### src/rtl/trap_sequencer.sv
// Trap-entry and mret sequencer owning the machine-mode CSR port while busy.
// Optional vectored interrupt targets are enabled with `define TRAP_VECTORED_EN.
//
// state    | meaning
// IDLE     | core CSR port passes through; requests sampled here
// T_EPC    | write latched PC to mepc
// T_CAUSE  | write latched cause to mcause
// T_STATUS | read-modify-write mstatus for trap entry
// T_VEC    | read mtvec and register redirect target
// M_STATUS | read-modify-write mstatus for mret
// M_EPC    | read mepc and register redirect target
// REDIRECT | pulse trap_ack / redirect_valid, then back to IDLE

module trap_sequencer (
    input  logic        clk,
    input  logic        reset_n,
    input  logic        trap_req,
    input  logic [31:0] trap_cause,
    input  logic [31:0] trap_pc,
    input  logic        mret_req,
    output logic        busy,
    output logic        trap_ack,
    output logic        redirect_valid,
    output logic [31:0] redirect_pc,
    input  logic [11:0] core_csr_addr,
    input  logic        core_csr_read_en,
    input  logic        core_csr_write_en,
    input  logic [31:0] core_csr_write_data,
    output logic [31:0] core_csr_read_data,
    output logic [11:0] csr_addr,
    output logic        csr_read_en,
    output logic        csr_write_en,
    output logic [31:0] csr_write_data,
    input  logic [31:0] csr_read_data
);

    localparam logic [11:0] ADDR_MSTATUS = 12'h300;
    localparam logic [11:0] ADDR_MTVEC   = 12'h305;
    localparam logic [11:0] ADDR_MEPC    = 12'h341;
    localparam logic [11:0] ADDR_MCAUSE  = 12'h342;

    typedef enum logic [2:0] {
        IDLE, T_EPC, T_CAUSE, T_STATUS, T_VEC, M_STATUS, M_EPC, REDIRECT
    } state_t;

    state_t      state;
    logic [31:0] cause_q;
    logic [31:0] pc_q;
    logic [31:0] status_trap;
    logic [31:0] status_mret;
    logic [31:0] vec_target;

    always_comb begin
        status_trap        = csr_read_data;
        status_trap[7]     = csr_read_data[3];
        status_trap[3]     = 1'b0;
        status_trap[12:11] = 2'b11;

        status_mret        = csr_read_data;
        status_mret[3]     = csr_read_data[7];
        status_mret[7]     = 1'b1;
        status_mret[12:11] = 2'b11;

        vec_target = csr_read_data & ~32'h3;
`ifdef TRAP_VECTORED_EN
        // cause[30:0] << 2 truncated to 32 bits keeps only cause[29:0]
        if (csr_read_data[1:0] == 2'b01 && cause_q[31])
            vec_target = (csr_read_data & ~32'h3) + {cause_q[29:0], 2'b00};
`endif
    end

    always_comb begin
        csr_addr           = core_csr_addr;
        csr_read_en        = core_csr_read_en;
        csr_write_en       = core_csr_write_en;
        csr_write_data     = core_csr_write_data;
        core_csr_read_data = csr_read_data;
        if (state != IDLE) begin
            csr_addr           = 12'h000;
            csr_read_en        = 1'b0;
            csr_write_en       = 1'b0;
            csr_write_data     = 32'h0;
            core_csr_read_data = 32'h0;
            case (state)
                T_EPC:    begin csr_addr = ADDR_MEPC;    csr_write_en = 1'b1; csr_write_data = pc_q; end
                T_CAUSE:  begin csr_addr = ADDR_MCAUSE;  csr_write_en = 1'b1; csr_write_data = cause_q; end
                T_STATUS: begin csr_addr = ADDR_MSTATUS; csr_read_en = 1'b1; csr_write_en = 1'b1;
                                csr_write_data = status_trap; end
                T_VEC:    begin csr_addr = ADDR_MTVEC;   csr_read_en = 1'b1; end
                M_STATUS: begin csr_addr = ADDR_MSTATUS; csr_read_en = 1'b1; csr_write_en = 1'b1;
                                csr_write_data = status_mret; end
                M_EPC:    begin csr_addr = ADDR_MEPC;    csr_read_en = 1'b1; end
                default:  ;
            endcase
        end
    end

    always_ff @(posedge clk or negedge reset_n) begin
        if (!reset_n) begin
            state          <= IDLE;
            busy           <= 1'b0;
            trap_ack       <= 1'b0;
            redirect_valid <= 1'b0;
            redirect_pc    <= 32'h0;
            cause_q        <= 32'h0;
            pc_q           <= 32'h0;
        end else begin
            trap_ack       <= 1'b0;
            redirect_valid <= 1'b0;
            case (state)
                IDLE: begin
                    if (trap_req) begin
                        cause_q <= trap_cause;
                        pc_q    <= trap_pc & ~32'h3;
                        busy    <= 1'b1;
                        state   <= T_EPC;
                    end else if (mret_req) begin
                        busy  <= 1'b1;
                        state <= M_STATUS;
                    end
                end
                T_EPC:    state <= T_CAUSE;
                T_CAUSE:  state <= T_STATUS;
                T_STATUS: state <= T_VEC;
                T_VEC: begin
                    redirect_pc    <= vec_target;
                    trap_ack       <= 1'b1;
                    redirect_valid <= 1'b1;
                    state          <= REDIRECT;
                end
                M_STATUS: state <= M_EPC;
                M_EPC: begin
                    redirect_pc    <= csr_read_data & ~32'h3;
                    trap_ack       <= 1'b1;
                    redirect_valid <= 1'b1;
                    state          <= REDIRECT;
                end
                REDIRECT: begin
                    busy  <= 1'b0;
                    state <= IDLE;
                end
                default: begin
                    busy  <= 1'b0;
                    state <= IDLE;
                end
            endcase
        end
    end

endmodule

### config.mk
export PLATFORM = ihp-sg13g2
export DESIGN_NAME = trap_sequencer
export DESIGN_NICKNAME = d
export VERILOG_FILES = /design/src/rtl/trap_sequencer.sv
export SDC_FILE = /design/constraint.sdc
export NUM_CORES = 1
export LEC_CHECK = 0
export BUFFER_PORTS_ARGS = -buffer_cell sg13g2_buf_2
export CAP_MARGIN = 30
export CORE_UTILIZATION = 45
export DETAILED_ROUTE_END_ITERATION = 16
export PLACE_DENSITY_LB_ADDON = 0.1
export REMOVE_ABC_BUFFERS = 1
export SYNTH_ARGS = -nofsm -noshare
export SYNTH_HDL_FRONTEND = slang
export SYNTH_SLANG_ARGS = --single-unit
### constraint.sdc
create_clock -name clk -period 1.1 [get_ports clk]
set_input_delay 0.22 -clock clk [delete_from_list [all_inputs] [get_ports clk]]
set_output_delay 0.22 -clock clk [all_outputs]
set_load 0.02 [all_outputs]
Yosys cells after proc, flatten, opt, wreduce, memory -nomap -nowiden
Index checks and enable logic that the tools add are counted.
- memories: 0
- word-level logic and storage cells: 40
- ROM bits: 0
- output and inout bits: 113
- memory bits (writable): 0
- bits in latches: 0
- register bits: 97
- multiply operators: 0
- equality and inequality tests: 8
- shifts and indexed selects: 0
- multiplexer cells: 16
- $add $sub $neg: 0
- reductions and logical operators: 10
- div/mod/pow operators: 0
- $lt $le $gt $ge: 0
- bitwise gates (word level): 0
- operator list (operator ; count):
    $pmux 32 s4 ; 1
    $mux 32 ; 2
    $pmux 10 s4 ; 1
    $pmux 3 s7 ; 1
    $eq 3x3->1 const B ; 4
    $mux 12 ; 1
    $reduce_or 4->1 ; 2
    $mux 1 ; 7
    $eq 3x2->1 const B ; 2
    $mux 3 ; 2
    $reduce_or 2->1 ; 3
    $reduce_and 2->1 ; 2
    $eq 3x1->1 const B ; 1
    $logic_not 3->1 ; 1
    $ne 3x3->1 const B ; 1
    $reduce_bool 3->1 ; 1
    $pmux 1 s2 ; 1
    $reduce_bool 2->1 ; 1

Longest topological paths before layout
- depth in word-level cells: 4
- depth in mapped cells: 7
- mapped depth without buffers: 3

Worst setup path before layout
Ideal clock, no wire load.
- kind: reg2out
- from: reg state[2]
- to: out csr_write_data[14]
- data arrival time: 873 ps
- stages on the path, launching flop included: 6
- buffers on the path: 2
- slack: 7 ps
- path through: dfrbpq_1 buf_4 buf_1 mux2_1 a22oi_1 o21ai_1
- word-level cells in the longest chain between the ends: 3
- elaborated cells on any way between the ends: 7
- ends and longest elaborated chain (item ; line ; source):
    start: declaration ; 46 ; state_t state;
    start signal: assignment ; 100 ; state <= IDLE;
    start signal: assignment ; 116 ; state <= T_EPC;
    start signal: assignment ; 119 ; state <= M_STATUS;
    $eq 3x3->1, or another cell as far along ; 84 ; case (state)
    $pmux 32 s4 ; 84 ;
    $mux 32 (*) ; 78 ; if (state != IDLE) begin
    end: declaration ; 33 ; output logic [31:0] csr_write_data,
Every way passes the cells marked *; elsewhere a longest branch is shown, timed or not.

Worst setup path after layout
- from: reg state[2]
- to: out core_csr_read_data[22]
- word-level cells in the longest chain between the ends: 2
- ends and longest elaborated chain (item ; line ; source):
    $reduce_bool 3->1 ; 78 ;
    $mux 32 ; 78 ;
    end: declaration ; 29 ; output logic [31:0] core_csr_read_data,
No other way between the ends.

==> reports/metrics.cfg <==
[status]
outcome = finished with violations
violations = fanout limit, setup timing

[place]
io_buffer_count = 254
place_area_sq_um = 12600
preCtsSetupSlack_ps = -57.0
hpwl_microns = 20900
gp_congestion = 0.600

[pwr]
p_per_area_nw_per_um2 = 1410
power_w = 0.0210
intPower_w = 0.0149
p_comb_share_pct = 47.3
seqPwrFrac_pct = 37.0
switching_share_pct = 29.0
switching_power_w = 0.00608
vdd_drop_max_uv = 30700
p_clk_share_pct = 15.8
leakage_nw = 543

[timing]
rsz0062_at_grt = yes
final.min_clock_period_ps = 1430
hold-worst-slack_ps = 117
slew_headroom_pct = 90.5
setup_viol = 141
drv_fanout = 1
fin_crit_sh_pct = 130
max_freq_mhz = 699
worst_pin_slew_ps = 237
finalHoldViolCount = 0
fin_ws_ps = -331
fin_worst_skew_ps = 2.53
slew_viol_final = 0

[final_layout]
stdcell_area_sq_um = 14900
drive_gt1_share_pct = 43.0
mostFrequentLayoutCell = buf_2
area_growth_pct = 55.2
diodes = 0
final_cell_mix = buf_2 (250), mux2_1 (120), dfrbpq_1 (94)
nFillCells = 912
layout.nets = 1000

[critical_path]
r2r_cells = 10
critPathTopFamily = buffers and inverters
worstPathArrival_ps = 1210
crit_chain = buf_8 > nor3_2 > buf_2 > buf_8 > buf_16 > and2_1 > buf_8
cp_num_cells = 7
path_common_cell = buf_8
crit_type = register to output port
worst_setup_path_start_kind = register
slowest_delay_ps = 200
crit_buf_inv = 5
required_ps = 880
cp-end-kind = output port
crit_slowest_cell = dfrbpq_2
crit_fanout = 8

[hold_path]
min_path_type = input port to register
min_path_cells = 2

[route]
vias = 4919
drcViolationCount = 0
ant_nets = 0
wirelength_microns = 26300
drt_iter0_drc = 222
routed_via_density = 5.67
drtPass1Iterations = 4
post_drt_wl_per_cell_microns = 30.3

[global_routing]
overflow = 0
grt_pass1_wl_microns = 38300
antenna_found_initial = 0
grt_max_degree = 17
track_usage_pct = 10.4
grt_pass1_vias = 5193

[logic_synthesis]
synth_cell_type_count = 26
netlist_top_cells_area = dfrbpq_1 (50%), mux2_1 (23%), o21ai_1 (6.2%)
netlist_area_sq_um = 9600
avgSynthCellArea_sq_um = 19.4
synthCells = 496
synth_seq_area_share_pct = 49.5
synth-main-ff-cell = dfrbpq_1
ys_ff_latch = 97
synth_top_cell_by_area = dfrbpq_1
ys.warnings.count = 1
synth_top_area_share_pct = 49.5

[floorplanning]
initial_core_util_pct = 45.9
die_area_sq_um = 32800
taps = 0
core.rowCount = 38
ios = 259
coreArea_sq_um = 20900
die_x_microns = 181
die_h_microns = 181

[clock_tree]
cts_buffers = 17
clock_latency_ps = 300
ctsHtreeMaxLevel = 4
path_clk_slew_ps = 30
root_buffer = buf_8
tritoncts = built
clkSinkCount = 97
cts_buffer_depth = 2

[run]
max_cap_viol_count = 0

==> worst paths after layout <==
| check | slack, ps | endpoint | startpoint |
|---|---|---|---|
| min in group asynchronous | 220 | pc_q[7]$_DFFE_PN0P_ | reset_n |
| worst max-delay path | -330 | core_csr_read_data[22] | state[2]$_DFFE_PN0P_ |
| worst max register to register | -240 | pc_q[30]$_DFFE_PN0P_ | state[2]$_DFFE_PN0P_ |
| worst min register to register | 280 | redirect_pc[24]$_DFFE_PN0P_ | redirect_pc[24]$_DFFE_PN0P_ |
| max in group asynchronous | 580 | cause_q[18]$_DFFE_PN0P_ | reset_n |
| worst min-delay path | 120 | cause_q[10]$_DFFE_PN0P_ | trap_cause[10] |
==> per-layer routing <==
layer	routed length, microns	share of wire [%]	track usage [%]	vias to the layer above
Metal4	643	2.4	0.0410	0
Metal2	14400	55	26.6	2296
Metal3	11300	43	16.2	102
Metal5	0	0	0	-
Metal1	-	-	-	2521
==> cell type report <==
class / instances / area (sq um) / share of cell area [%]
clock inverters: 15 / 81.6 / 0.548
flip-flops and latches: 97 / 4760 / 31.9
inverters: 34 / 189 / 1.27
tie cells: 2 / 14.5 / 0.0975
multi-input cells: 321 / 4050 / 27.2
repair buffers: 381 / 5050 / 33.9
clock buffers: 17 / 749 / 5.03
==> worst register-to-register path, delay by kind of cell (launching register included) <==
kind	cells	stage delay, ps
buf+inv	7	650
flops	1	200
mux	1	140
simple gates	2	250
==> kinds of logic after synthesis <==
group	synth area share (%)
simple gates	8.41
mux	22.7
other cells	0.0756
xor+xnor	0.151
buf+inv	8.51
flops	49.5
compound gates	10.7
==> cell usage after synthesis, types with 4 or more instances <==
cell	count
a21oi_1	7
a22oi_1	28
and2_1	41
buf_1	14
buf_16	6
buf_2	19
dfrbpq_1	97
inv_1	34
mux2_1	120
nand2_1	29
nand2b_1	4
nand3_1	5
nor2_1	8
o21ai_1	66
==> stage by stage <==
stage / std cells / setup TNS, ps / util, %
2_1_floorplan: 454 / -209280 / -
3_3_place_gp: 798 / -176 / 60.1
3_5_place_dp: 798 / -1890 / 60.1
4_1_cts: 858 / -24900 / 68.5
5_1_grt: 867 / -47040 / 71.3
6_report: 867 / -35670 / 71.3
==> state kept, by name (all words and copies together), names as in the netlist <==
signal,cells
busy,1
cause_q,32
pc_q,30
redirect_pc,30
redirect_valid,1
state,3
==> power by group through the flow <==
| stage | clock network [W] | logic (W) | registers, W |
|---|---|---|---|
| final | 0.00331 | 0.00993 | 0.00777 |
| after CTS | 0.00336 | 0.00913 | 0.00776 |
| after detailed placement | 0 | 0.00825 | 0.00778 |
| after floorplan | 0 | 0.00407 | 0.00818 |
| after global routing | 0.00350 | 0.0106 | 0.00791 |
| after global placement | 0 | 0.00810 | 0.00772 |
==> repair_timing <==
item,CTS,global route
setup buffers,28,12
pin swaps,23,15
endpoints found under the setup margin,135,156
hold buffers,0,0
resized for setup,62,57
Power figures use the tool's default switching activity.
